File: src/rtl/bus_sequencer.sv
// -----------------------------------------------------------------------------
// bus_sequencer
//   Bus initiator for simulation benches. Replays a fixed list of memory-bus
//   writes and read-compares packed into the seq_content parameter, standing in
//   for a CPU so a memory-mapped target can be exercised without a program ROM.
//
//   Entry i occupies seq_content[(i+1)*E-1 : i*E], E = 1+addr_size+word_size,
//   laid out as {op, addr, data}; op=1 is a write, op=0 a read-compare.
//   A write entry owns the bus for one cycle, a read entry for two: the address
//   cycle, then a wait cycle at whose end data_in is compared against data.
//
// Ports
//   clk         in   rising-edge clock
//   reset       in   synchronous, active-high
//   start       in   begin/restart the sequence (honoured only in IDLE/DONE)
//   data_in     in   read data, valid the cycle after addr is presented
//   addr        out  bus address (registered)
//   data_out    out  write data (registered, 0 during reads)
//   write_en    out  one-cycle write strobe per write entry
//   busy        out  sequence in progress
//   done        out  sequence finished, held until restart/reset
//   content_ok  out  cleared by the first read-compare mismatch (sticky)
//   err_index   out  index of the first mismatching entry
// -----------------------------------------------------------------------------
module bus_sequencer #(
   parameter int addr_size = 8,
   parameter int word_size = 8,
   parameter int seq_len   = 4,
   parameter logic [seq_len*(1+addr_size+word_size)-1:0] seq_content = '0
) (
   input  logic                 clk,
   input  logic                 reset,
   input  logic                 start,
   input  logic [word_size-1:0] data_in,
   output logic [addr_size-1:0] addr,
   output logic [word_size-1:0] data_out,
   output logic                 write_en,
   output logic                 busy,
   output logic                 done,
   output logic                 content_ok,
   output logic [((seq_len > 1) ? $clog2(seq_len) : 1)-1:0] err_index
);

   localparam int entry_w = 1 + addr_size + word_size;
   localparam int idx_w   = (seq_len > 1) ? $clog2(seq_len) : 1;
   localparam logic [idx_w-1:0] last_idx = idx_w'(seq_len - 1);

   typedef enum logic [1:0] {IDLE, ISSUE, WAIT, DONE} state_t;

   state_t               state, state_n;
   logic [idx_w-1:0]     idx, idx_n, load_idx;
   logic [addr_size-1:0] addr_n;
   logic [word_size-1:0] data_out_n;
   logic                 write_en_n, busy_n, done_n, content_ok_n;
   logic [idx_w-1:0]     err_index_n;
   logic [entry_w-1:0]   load_entry;
   logic                 load, advance;

   // Fields of the entry currently on the bus.
   logic                 cur_op;
   logic [word_size-1:0] cur_data;

   assign cur_op   = seq_content[int'(idx)*entry_w + entry_w - 1];
   assign cur_data = seq_content[int'(idx)*entry_w +: word_size];

   always_comb begin
      // NOTE: every variable gets a default first so no path through this block
      // leaves one unassigned, which would infer a latch.
      state_n      = state;
      idx_n        = idx;
      addr_n       = addr;
      data_out_n   = data_out;
      write_en_n   = 1'b0;
      busy_n       = busy;
      done_n       = done;
      content_ok_n = content_ok;
      err_index_n  = err_index;
      load         = 1'b0;
      advance      = 1'b0;
      load_idx     = '0;
      load_entry   = '0;

      unique case (state)
         IDLE, DONE: begin
            if (start) begin
               load         = 1'b1;
               load_idx     = '0;
               busy_n       = 1'b1;
               done_n       = 1'b0;
               content_ok_n = 1'b1;
               err_index_n  = '0;
            end
         end
         ISSUE: begin
            if (cur_op) advance = 1'b1;
            else        state_n = WAIT;
         end
         WAIT: begin
            // Only the first mismatch is recorded; later ones leave err_index alone.
            if (data_in != cur_data && content_ok) begin
               content_ok_n = 1'b0;
               err_index_n  = idx;
            end
            advance = 1'b1;
         end
         default: state_n = IDLE;
      endcase

      // Leaving an entry: either finish or present the next one, never wrap.
      if (advance) begin
         if (idx == last_idx) begin
            state_n = DONE;
            busy_n  = 1'b0;
            done_n  = 1'b1;
         end else begin
            load     = 1'b1;
            load_idx = idx + 1'b1;
         end
      end

      // Outputs are registered, so the entry is loaded on the edge entering ISSUE
      // and is visible on the bus for the whole ISSUE cycle.
      if (load) begin
         load_entry = seq_content[int'(load_idx)*entry_w +: entry_w];
         state_n    = ISSUE;
         idx_n      = load_idx;
         addr_n     = load_entry[entry_w-2 -: addr_size];
         write_en_n = load_entry[entry_w-1];
         data_out_n = load_entry[entry_w-1] ? load_entry[word_size-1:0] : '0;
      end
   end

   // NOTE: non-blocking assignments make every register sample the pre-edge
   // values, so register-to-register order inside this block does not matter.
   always_ff @(posedge clk) begin
      if (reset) begin
         state      <= IDLE;
         idx        <= '0;
         addr       <= '0;
         data_out   <= '0;
         write_en   <= 1'b0;
         busy       <= 1'b0;
         done       <= 1'b0;
         content_ok <= 1'b1;
         err_index  <= '0;
      end else begin
         state      <= state_n;
         idx        <= idx_n;
         addr       <= addr_n;
         data_out   <= data_out_n;
         write_en   <= write_en_n;
         busy       <= busy_n;
         done       <= done_n;
         content_ok <= content_ok_n;
         err_index  <= err_index_n;
      end
   end

endmodule

File: config.mk
export PLATFORM = asap7
export DESIGN_NAME = bus_sequencer
export DESIGN_NICKNAME = d
export VERILOG_FILES = /design/src/rtl/bus_sequencer.sv
export SDC_FILE = /design/constraint.sdc
export NUM_CORES = 1
export LEC_CHECK = 0
export ABC_AREA = 1
export BUFFER_PORTS_ARGS = -buffer_cell BUFx2_ASAP7_75t_R
export CORE_MARGIN = 1.5
export CORE_UTILIZATION = 40
export CORNER = BC
export CTS_CLUSTER_DIAMETER = 25
export DETAILED_ROUTE_END_ITERATION = 8
export GPL_TIMING_DRIVEN = 0
export PLACE_DENSITY = 0.71
export SLEW_MARGIN = 20
export SYNTH_ARGS = -nofsm -noshare
export SYNTH_HDL_FRONTEND = slang
export SYNTH_SLANG_ARGS = --single-unit
File: constraint.sdc
# times in ps, capacitances in fF
create_clock -name clk -period 356 [get_ports clk]
set_input_delay 53.4 -clock clk [delete_from_list [all_inputs] [get_ports clk]]
set_output_delay 53.4 -clock clk [all_outputs]
set_load 1 [all_outputs]
File: asap7_excerpts/config.mk
# Excerpt of asap7/config.mk
# The design's config.mk overrides what is set with ?=.
export DONT_USE_CELLS          = *x1p*_ASAP7* *xp*_ASAP7*
export DONT_USE_CELLS          += SDF* ICG*
export IO_PLACER_H             ?= M4
export IO_PLACER_V             ?= M5
export MIN_ROUTING_LAYER       ?= M2
export MIN_CLK_ROUTING_LAYER   ?= M4
export MAX_ROUTING_LAYER       ?= M7
File: asap7_excerpts/tech.lef
# Excerpt of asap7/lef/asap7_tech_1x_201209.lef
LAYER M1
  TYPE ROUTING ;
  DIRECTION VERTICAL ;
  PITCH 0.036 ;
  WIDTH 0.018 ;
END M1
LAYER M2
  TYPE ROUTING ;
  DIRECTION HORIZONTAL ;
  WIDTH 0.018 ;
  PITCH 0.045 0.036 ;
END M2
LAYER M3
  TYPE ROUTING ;
  DIRECTION VERTICAL ;
  PITCH 0.036 ;
  WIDTH 0.018 ;
END M3
LAYER M4
  TYPE ROUTING ;
  DIRECTION HORIZONTAL ;
  PITCH 0.048 ;
  WIDTH 0.024 ;
END M4
LAYER M5
  TYPE ROUTING ;
  DIRECTION VERTICAL ;
  PITCH 0.048 ;
  WIDTH 0.024 ;
END M5
LAYER M6
  TYPE ROUTING ;
  DIRECTION HORIZONTAL ;
  PITCH 0.064 ;
  WIDTH 0.032 ;
END M6
LAYER M7
  TYPE ROUTING ;
  DIRECTION VERTICAL ;
  PITCH 0.064 ;
  WIDTH 0.032 ;
  TYPE ROUTING ;
  DIRECTION VERTICAL ;
END M7
# Excerpt of asap7/lef/asap7sc7p5t_28_R_1x_220121a.lef
SITE asap7sc7p5t
  CLASS CORE ;
  SIZE 0.054 BY 0.270 ;
END asap7sc7p5t
File: asap7_excerpts/setRC.tcl
# Excerpt of asap7/setRC.tcl
# Resistance in kohm and capacitance in fF, per um of wire. Final timing uses extracted values instead.
set_layer_rc -layer M2 -resistance 4.62311E-02 -capacitance 1.84542E-01
set_layer_rc -layer M3 -resistance 3.63251E-02 -capacitance 1.53955E-01
set_layer_rc -layer M4 -resistance 2.03083E-02 -capacitance 1.89434E-01
set_layer_rc -layer M5 -resistance 1.93005E-02 -capacitance 1.71593E-01
set_layer_rc -layer M6 -resistance 1.18619E-02 -capacitance 1.76146E-01
set_layer_rc -layer M7 -resistance 1.25311E-02 -capacitance 1.47030E-01
set_wire_rc -signal -resistance 3.23151E-02 -capacitance 1.73323E-01
set_wire_rc -clock -resistance 5.13971E-02 -capacitance 1.44549E-01
File: asap7_excerpts/cells.lib
/* Parts of the Liberty data used for synthesis and timing (excerpt, values as in the source). It
   holds, for a selection of cell families, the type with the most instances after synthesis of the
   first run. It also covers part of the worst setup path after synthesis of the first run. Delay
   tables are given for some arcs of that path, cut to the rows and columns near its slews and
   loads. Further tables are examples, with their first few index points only. All files have the
   units and conditions of the first. Everything else is left out. */
/* asap7/lib/NLDM/asap7sc7p5t_INVBUF_RVT_FF_nldm_220122.lib.gz */
library (asap7sc7p5t_INVBUF_RVT_FF_nldm_211120) {
  delay_model : table_lookup;
  capacitive_load_unit (1,ff);
  leakage_power_unit : "1pW";
  time_unit : "1ps";
  voltage_unit : "1V";
  nom_temperature : 0;
  nom_voltage : 0.77;
  operating_conditions (PVT_0P77V_0C) {
    process : 1;
    temperature : 0;
    voltage : 0.77;
  }
  lu_table_template (delay_template_7x7_x1) {
    variable_1 : input_net_transition;
    variable_2 : total_output_net_capacitance;
  }
  cell (BUFx2_ASAP7_75t_R) {
    area : 0.0729;
    leakage_power () {
      value : 86.9786;
    }
    pin (Y) {
      direction : output;
      function : "A";
    }
    pin (A) {
      direction : input;
      capacitance : 0.577042;
    }
  }
  cell (INVx1_ASAP7_75t_R) {
    area : 0.04374;
    leakage_power () {
      value : 32.6162;
    }
    pin (Y) {
      direction : output;
      function : "!A";
    }
    pin (A) {
      direction : input;
      capacitance : 0.683716;
    }
  }
  cell (INVx4_ASAP7_75t_R) {
    area : 0.08748;
    pin (Y) {
      direction : output;
      function : "!A";
      timing () {
        related_pin : "A";
        timing_sense : negative_unate;
        timing_type : combinational;
        cell_fall (delay_template_7x7_x1) {
          index_1 ("5, 10, 20");
          index_2 ("2.88, 5.76, 11.52");
          values ( \
            "4.56909, 6.31053, 9.6692", \
            "5.67323, 7.83062, 11.2904", \
            "7.1301, 9.94438, 14.2799" \
          );
        }
      }
    }
    pin (A) {
      direction : input;
      capacitance : 2.5933;
    }
  }
}
/* asap7/lib/NLDM/asap7sc7p5t_OA_RVT_FF_nldm_211120.lib.gz */
library (asap7sc7p5t_OA_RVT_FF_nldm_211120) {
  lu_table_template (delay_template_7x7_x1) {
    variable_1 : input_net_transition;
    variable_2 : total_output_net_capacitance;
  }
  cell (OAI21x1_ASAP7_75t_R) {
    area : 0.11664;
    pin (Y) {
      direction : output;
      function : "(!A1 * !A2) + (!B)";
      timing () {
        related_pin : "A2";
        timing_sense : negative_unate;
        timing_type : combinational;
        cell_fall (delay_template_7x7_x1) {
          index_1 ("5, 10, 20");
          index_2 ("1.44, 2.88, 5.76");
          values ( \
            "7.62529, 10.5357, 16.291", \
            "8.62288, 11.5487, 17.3292", \
            "10.1542, 13.3661, 19.3591" \
          );
        }
      }
    }
    pin (A1) {
      direction : input;
      capacitance : 1.23921;
    }
    pin (A2) {
      direction : input;
      capacitance : 1.07892;
    }
    pin (B) {
      direction : input;
      capacitance : 1.37889;
    }
  }
}
/* asap7/lib/NLDM/asap7sc7p5t_SIMPLE_RVT_FF_nldm_211120.lib.gz */
library (asap7sc7p5t_SIMPLE_RVT_FF_nldm_250407) {
  lu_table_template (delay_template_7x7) {
    variable_1 : input_net_transition;
    variable_2 : total_output_net_capacitance;
  }
  cell (AND3x4_ASAP7_75t_R) {
    area : 0.20412;
    pin (Y) {
      direction : output;
      function : "(A * B * C)";
      timing () {
        related_pin : "A";
        timing_sense : positive_unate;
        timing_type : combinational;
        cell_rise (delay_template_7x7) {
          index_1 ("5, 10, 20");
          index_2 ("2.88, 5.76");
          values ( \
            "18.9065, 21.8589", \
            "20.2761, 23.2272", \
            "23.0439, 25.983" \
          );
        }
      }
    }
    pin (A) {
      direction : input;
      capacitance : 1.08526;
    }
    pin (B) {
      direction : input;
      capacitance : 1.04071;
    }
    pin (C) {
      direction : input;
      capacitance : 1.07619;
    }
  }
  cell (NOR2x2_ASAP7_75t_R) {
    area : 0.1458;
    pin (Y) {
      direction : output;
      function : "(!A * !B)";
      timing () {
        related_pin : "B";
        timing_sense : negative_unate;
        timing_type : combinational;
        cell_rise (delay_template_7x7) {
          index_1 ("10, 20");
          index_2 ("2.88, 5.76, 11.52");
          values ( \
            "9.57951, 13.4041, 20.9057", \
            "12.0381, 16.54, 24.08" \
          );
        }
      }
    }
    pin (A) {
      direction : input;
      capacitance : 2.10831;
    }
    pin (B) {
      direction : input;
      capacitance : 2.22658;
    }
  }
}
/* asap7/lib/NLDM/asap7sc7p5t_SEQ_RVT_FF_nldm_220123.lib */
library (asap7sc7p5t_SEQ_RVT_FF_nldm_220123) {
  lu_table_template (delay_template_7x7) {
    variable_1 : input_net_transition;
    variable_2 : total_output_net_capacitance;
  }
  power_lut_template (passive_power_template_7x1) {
    variable_1 : input_transition_time;
  }
  cell (DFFHQNx1_ASAP7_75t_R) {
    area : 0.2916;
    leakage_power () {
      value : 150.698;
    }
    pin (QN) {
      direction : output;
      function : "IQN";
      timing () {
        related_pin : "CLK";
        timing_sense : non_unate;
        timing_type : rising_edge;
        cell_fall (delay_template_7x7) {
          index_1 ("5, 10");
          index_2 ("2.88, 5.76, 11.52");
          values ( \
            "41.5655, 50.4255, 65.2031", \
            "43.095, 51.954, 66.7169" \
          );
        }
      }
    }
    pin (CLK) {
      direction : input;
      capacitance : 0.52201;
      internal_power () {
        when : "(!D * !QN)";
        fall_power (passive_power_template_7x1) {
          index_1 ("5, 10");
          values ( \
            "0.729938, 0.724046" \
          );
        }
      }
    }
    pin (D) {
      direction : input;
      capacitance : 0.62135;
    }
    ff (IQN,IQNN) {
      clocked_on : "CLK";
      next_state : "!D";
    }
  }
}
# Use of the excerpt's cells after synthesis of the first run
[synth_cells_by_type]
columns = ["cell", "n", "total_area_um2"]
rows = [
  ["BUFx2", 17, 1.239],
  ["DFFHQNx1", 9, 2.624],
  ["INVx1", 8, 0.350],
  ["OAI21x1", 4, 0.467],
  ["NOR2x2", 2, 0.292],
  ["INVx4", 2, 0.175],
  ["AND3x4", 1, 0.204],
  ["other types (13)", 30, 2.945],
  ["all cells", 73, 8.296],
]

# Cell delays on the worst setup path before layout of the first run
# OpenSTA, ideal clock, no wires.
[synth_launch]
path_type = "register to register"
launch_clk_at_ps = 0.0
[synth_path_arcs]
columns = ["cell", "arc", "edge_in_out", "input_slew_ps", "output_load_fF", "cell_delay_ps"]
rows = [
  ["DFFHQNx1", "CLK->QN", "rise->fall", 0.0, 6.06, 49.7],
  ["INVx4", "A->Y", "fall->rise", 39.6, 2.99, 11.2],
  ["OAI21x1", "A2->Y", "rise->fall", 13.4, 2.83, 12.1],
  ["NOR2x2", "B->Y", "fall->rise", 18.7, 4.31, 13.9],
  ["INVx4", "A->Y", "rise->fall", 18.6, 6.52, 10.2],
  ["NAND2x2", "B->Y", "fall->rise", 12.6, 1.08, 7.9],
  ["AND3x4", "A->Y", "rise->rise", 12.6, 0.62, 18.7],
]
[synth_path_end]
t_arrival_ps = 123.7
required_time_ps = 340.9
slack_ps = 217.2

==> results.md, run 1 <==
- Worst vdd ir: approximately 2.3 mV
- Clock buffer depth: 2
- Max_cap viols: 0
- Core ar.: between 15 and 20 um2
- Sequential Power Share: 0.389
- Post-synthesis register bit count: 9
- Skew-Pair Late Insertion Delay: between 20 and 30 ps
- Final instance area: 11.4 um2
- Startpoint types: flop
- Final net count: between 100 and 150
- PostCTS Resize Cnt: 0
- Drt pass-1 iters: 2
- Static leakage power: between 0.006 and 0.007 uW
- Worst path slowest cell: DFFHQNx1
- Ys Warns: 1
- Skew final: 1.91 ps
- Tot GR Track Use: 0.0329
- Dominant cell type by area after synthesis: DFFHQNx1
- Final Hold Fails: 0
- Multi-input logic area: 3.66 um2
- Worst-path clk slew: ~14 ps
- Largest fanout on the critical path: 3
- Cell Chain, Critical Path: INVx1 -> BUFx2
- Non-Filler Instances: between 100 and 150
- Vias in the first global route: around 530
- Sw power: between 20 and 30 uW
- Mean post-synth cell area: ~0.11 um2
- Cells after Synth: between 70 and 80
- Layout area overhead: 37.4%
- Count of final max-slew check failures: 0
- Critical path class: flop to output port
- Largest net degree at the start of global routing: 7
- Worst Setup End Kind: output port
- I/O pins: 33
- Dpl hpwl: about 140 um
- WL final: about 150 um
- CTS root buf: BUFx2
- H-tree levels: 1
- Crit path launch: content_ok$_SDFFE_PP1P_
- Final Core Density: 0.582
- DRC Markers: 0
- Routability Congestion: between 0.4 and 0.5
- Worst R2R Path Depth: 6
- Post-synthesis cell area: about 8.3 um2
- Share of cells above drive strength 1: 0.449
- DP Cell Count: ~140
- Commonest non-fill, non-tap cell in the layout: BUFx2
- Count of cell types in the netlist: 20
- Least-Margin Pin Slew: ~45 ps
- Pwr dens: between 9000 and 10000 mW/mm2
- Period utilization: 0.427
- Hold/Removal Path Class: primary input to flop
- Clock sink count: 9
- Sw Share: 0.257
- Post-DRT Antenna Nets: 0
- WL per Instance: between 1 and 1.5 um
- RSZ-0062 raised after global routing: no
- Fill count: ~130
- Total number of vias: 580
- Via density: roughly 4.2
- Comb power frac: 0.204
- WP data required: a little over 300 ps
- ANT cells: 0
- Ys flop type: DFFHQNx1
- Reg2reg setup slack: 217 ps
- Die Y: between 7 and 8 um
- Global-route wire length before repair: roughly 240 um
- Clock power share: 0.407
- # Post-CTS Setup Buffers: 0
- Final Setup Violations: 0
- Synth area leaders: DFFHQNx1 32%, BUFx2 15%, NAND2x1 7.4%
- Initial Utilization: 0.423
- Drt initial violations: 6
- DP Area: 10.9 um2
- Max stage delay on crit path: around 46 ps
- Share of the synthesized area in the top cell type: 0.316
- Flip-flop and latch area: 2.62 um2
- Synth async-reset ratio: 0
- Max Freq: 6.58 GHz
- Crit path time final: around 150 ps
- Total gr overflow: 0
- FF-to-FF Start: state[1]$_SDFF_PP0_
- Register area share after synthesis: 0.316
- FP Rows: 16
- Status: finished clean
- Setup ws final: slightly above 200 ps
- Most frequent cells in the layout: 34 x BUFx2, 17 x TIELOx1, 9 x DFFHQNx1
- Slew headroom: 0.860
- Pint: about 81 uW
- Critical Path End: content_ok
- CTS Buf Count: 3
- DIE AREA: between 50 and 60 um2
- Setup total negative slack: 0 ps
- Post-CTS Hold Buffers: 0
- CTS tree: done
- IO buf count: 14
- Setup WS pre-CTS: approximately 210 ps
- DIE WIDTH: about 7.6 um
- Worst R2R End: busy$_SDFF_PP0_
- CP arrival: roughly 99 ps
-- synth_stat cells, types with 2 or more instances --
cell type,instances
BUFx2,17
DFFHQNx1,9
INVx1,8
NAND2x1,7
NOR2x1,5
OAI21x1,4
AOI21x1,3
OA21x2,3
AND3x1,2
INVx2,2
INVx4,2
NAND3x1,2
NOR2x2,2
-- routing by layer --
layer,vias up,routed length [um],global-route usage
M7,-,0,0
M3,43,59,0.0578
M2,267,66,0.0717
M5,0,8,0.0139
M1,256,-,-
M6,0,0,0
M4,14,16,0.0187
-- state kept, by name, summed over array words and instances (netlist names) --
signal / cells
busy: 1
content_ok: 1
done: 1
err_index: 2
idx: 2
state: 2
-- through the flow --
step	hold slack, ps	total power (uW)
2_1_floorplan	38.5	61.5
4_1_cts	31.6	109
5_1_grt	30.9	112
6_report	31.8	109
3_5_place_dp	40.0	65.7
3_3_place_gp	40.0	65.5
-- logic make-up (layout without fill, tap and decap cells) --
| logic type | Yosys count | in the layout | synth area share |
|---|---|---|---|
| flip-flops | 9 | 9 | 0.316 |
| buffers and inverters | 30 | 48 | 0.237 |
| AND/OR/NAND/NOR | 22 | 22 | 0.295 |
| other | 1 | 17 | 0.00527 |
| AO/OA/AOI/OAI | 11 | 11 | 0.146 |
-- critical path, delay by kind of cell (launching register included) --
kind                   cells  cell delay [ps]
DFF                        1               46
buffers and inverters      2               24
-- cell type report --
type | instances | area share
Inverter | 12 | 0.0563
Clock buffer | 4 | 0.0396
Multi-Input combinational cell | 33 | 0.321
Buffer | 18 | 0.116
Sequential cell | 9 | 0.230
Tap cell | 32 | 0.0818
Timing Repair Buffer | 14 | 0.0895
Tie cell | 17 | 0.0652
-- power groups by stage --
| stage | Clock (uW) | Combinational, uW | Sequential (uW) |
|---|---|---|---|
| finish | 44.4 | 22.2 | 42.4 |
| global route | 46.1 | 23.5 | 42.4 |
| CTS | 44.8 | 22.1 | 42.4 |
| detailed placement | 0 | 22.0 | 43.7 |
| global placement | 0 | 21.9 | 43.6 |
| floorplan | 0 | 17.9 | 43.5 |
-- how the worst min path moves through the flow --
stage,start,endpoint,depth (start not counted)
finish,reset,err_index[1]$_SDFFE_PP0P_,2
global route,reset,err_index[0]$_SDFFE_PP0P_,2
CTS,reset,err_index[1]$_SDFFE_PP0P_,2
detailed placement,content_ok$_SDFFE_PP1P_,content_ok$_SDFFE_PP1P_,1
global placement,content_ok$_SDFFE_PP1P_,content_ok$_SDFFE_PP1P_,1
floorplan,content_ok$_SDFFE_PP1P_,content_ok$_SDFFE_PP1P_,1
Note: power is estimated with default switching activity, not from simulation.
==> inputs of run 2 (changes only) <==
==> constraint.sdc (replaced) <==
# times in ps, capacitances in fF
create_clock -name clk -period 140 [get_ports clk]
set_input_delay 21 -clock clk [delete_from_list [all_inputs] [get_ports clk]]
set_output_delay 21 -clock clk [all_outputs]
set_load 1 [all_outputs]
==> run 2 against run 1 <==
  * Setup slack got worse by 200 ps
  * Worst hold slack got worse by 21 ps
  * First-iteration DRC count did not move
  * Die area unchanged
  * Critical path depth rose by 4
  * Clock-buffer cell count stayed put
  * Clock power grew to 2.5 times the previous value
  * Clock skew hardly changed
  * Total power grew to 2.6 times the previous value
  * Final cell count is 0.72% higher
==> results.md, run 2 (synthesis gave the netlist of run 1 again) <==
- Status: finished clean
- Layout area overhead: 38.5%
- Worst path slowest cell: DFFHQNx1
- Final Hold Fails: 0
- Core ar.: 19.6 um2
- Skew-Pair Late Insertion Delay: slightly below 30 ps
- Clock buffer depth: 2
- Hold/Removal Path Class: primary input to flop
- Initial Utilization: 0.423
- Slew headroom: 0.900
- Post-DRT Antenna Nets: 0
- Final Core Density: 0.586
- DP Area: between 10 and 15 um2
- Max Freq: around 7.3 GHz
- Final instance area: between 10 and 15 um2
- Max stage delay on crit path: about 46 ps
- Skew final: 1.94 ps
- CTS Buf Count: 3
- WL per Instance: roughly 1.1 um
- IO buf count: 14
- Worst vdd ir: about 5.8 mV
- Biggest regs: err_index: 2 flops, idx: 2 flops, state: 2 flops
- Drt pass-1 iters: 2
- CTS root buf: BUFx2
- Startpoint types: flop
- Total number of vias: 590
- Die Y: about 7.6 um
- Dpl hpwl: between 100 and 150 um
- DRC Markers: 0
- Final net count: 120
- Period utilization: 0.981
- Total gr overflow: 0
- Setup ws final: approximately 2.7 ps
- Global-route wire length before repair: about 240 um
- Least-Margin Pin Slew: 32.1 ps
- Routability Congestion: ~0.47
- Worst Setup End Kind: flop
- Most frequent cells in the layout: 35 x BUFx2, 17 x TIELOx1, 8 x INVx1, 8 x DFFHQNx1, 7 x NAND2x1
- DIE WIDTH: roughly 7.6 um
- Drt initial violations: 6
- CP arrival: about 160 ps
- Final Setup Violations: 0
- Pwr dens: approximately 24000 mW/mm2
- Crit path time final: roughly 140 ps
- WP data required: approximately 160 ps
- Clock sink count: 9
- DIE AREA: 57.1 um2
- Static leakage power: 0.00687 uW
- Setup WS pre-CTS: -3.92 ps
- CTS tree: done
- Largest net degree at the start of global routing: 7
- Vias in the first global route: approximately 540
- WL final: 150 um
- Via density: approximately 4.2
- Largest fanout on the critical path: 5
- Worst-path clk slew: 15 ps
- RSZ-0062 raised after global routing: yes
- Cell mode on critical path: NOR2x2
- Tot GR Track Use: 0.0332
- FP Rows: 16
- Critical path class: flop to flop
- Setup total negative slack: 0 ps
- Count of final max-slew check failures: 0
- Cell Chain, Critical Path: INVx2 -> NOR2x2 -> NOR2x2 -> INVx4 -> NAND2x2 -> AND3x4
- Commonest non-fill, non-tap cell in the layout: BUFx2
- Max_cap viols: 0
- H-tree levels: 1
- Share of cells above drive strength 1: 0.463
- ANT cells: 0
- Tightest hold margin: 10.9 ps
- I/O pins: 33
## run 2: changes by cell type in the layout (fill, tap and decap cells not counted), sizes merged
| cell | previous run | this run |
|---|---|---|
| BUF | 36 | 37 |
## run 2: worst max-delay path: cells and delay by family, from the launching register on
family / cells / cell delay [ps]
DFF: 1 / 46
buffers and inverters: 2 / 27
and+or+nand+nor: 4 / 56
## run 2: worst paths after layout
check	from	end	slack, ps	cells after the start
setup / recovery	state[0]$_SDFF_PP0_	busy$_SDFF_PP0_	3	6
hold / removal	reset	err_index[1]$_SDFFE_PP0P_	11	3
setup reg to reg	state[0]$_SDFF_PP0_	busy$_SDFF_PP0_	3	6
hold reg to reg	content_ok$_SDFFE_PP1P_	content_ok$_SDFFE_PP1P_	40	1
## run 2: layout make-up
cell class	instances	area, um2
well taps	32	0.933
multi-input cells	33	3.66
inverters	12	0.642
plain buffers	18	1.33
tie cells	17	0.744
flip-flops and latches	9	2.64
clock buffers	4	0.452
repair buffers	15	1.09
fillers	133	8.11
## run 2: through the flow
stage               std cells  power, uW
floorplan                  89        156
global placement          135        167
detailed placement        135        167
CTS                       140        278
global route              140        286
finish                    140        278
## run 2: routing by layer
| layer | routed length (um) | vias to the layer above | GRT usage |
|---|---|---|---|
| M1 | - | 258 | - |
| M2 | 66 | 273 | 0.0717 |
| M3 | 58 | 45 | 0.0589 |
| M4 | 16 | 14 | 0.0187 |
| M5 | 8 | 0 | 0.0139 |
| M6 | 0 | 0 | 0 |
| M7 | 0 | - | 0 |
## run 2: timing repair
item,CTS,global route
hold buffers,1,0
hold endpoints to repair,3,0
setup endpoints to repair,0,4
resized for setup,0,1
setup buffers,0,0
## run 2: report_power, final
part / switching (uW) / internal (uW)
Combinational: 29.7 / 27.5
Sequential: 5.21 / 103
Clock: 36.5 / 76.5
Total: 71.4 / 207
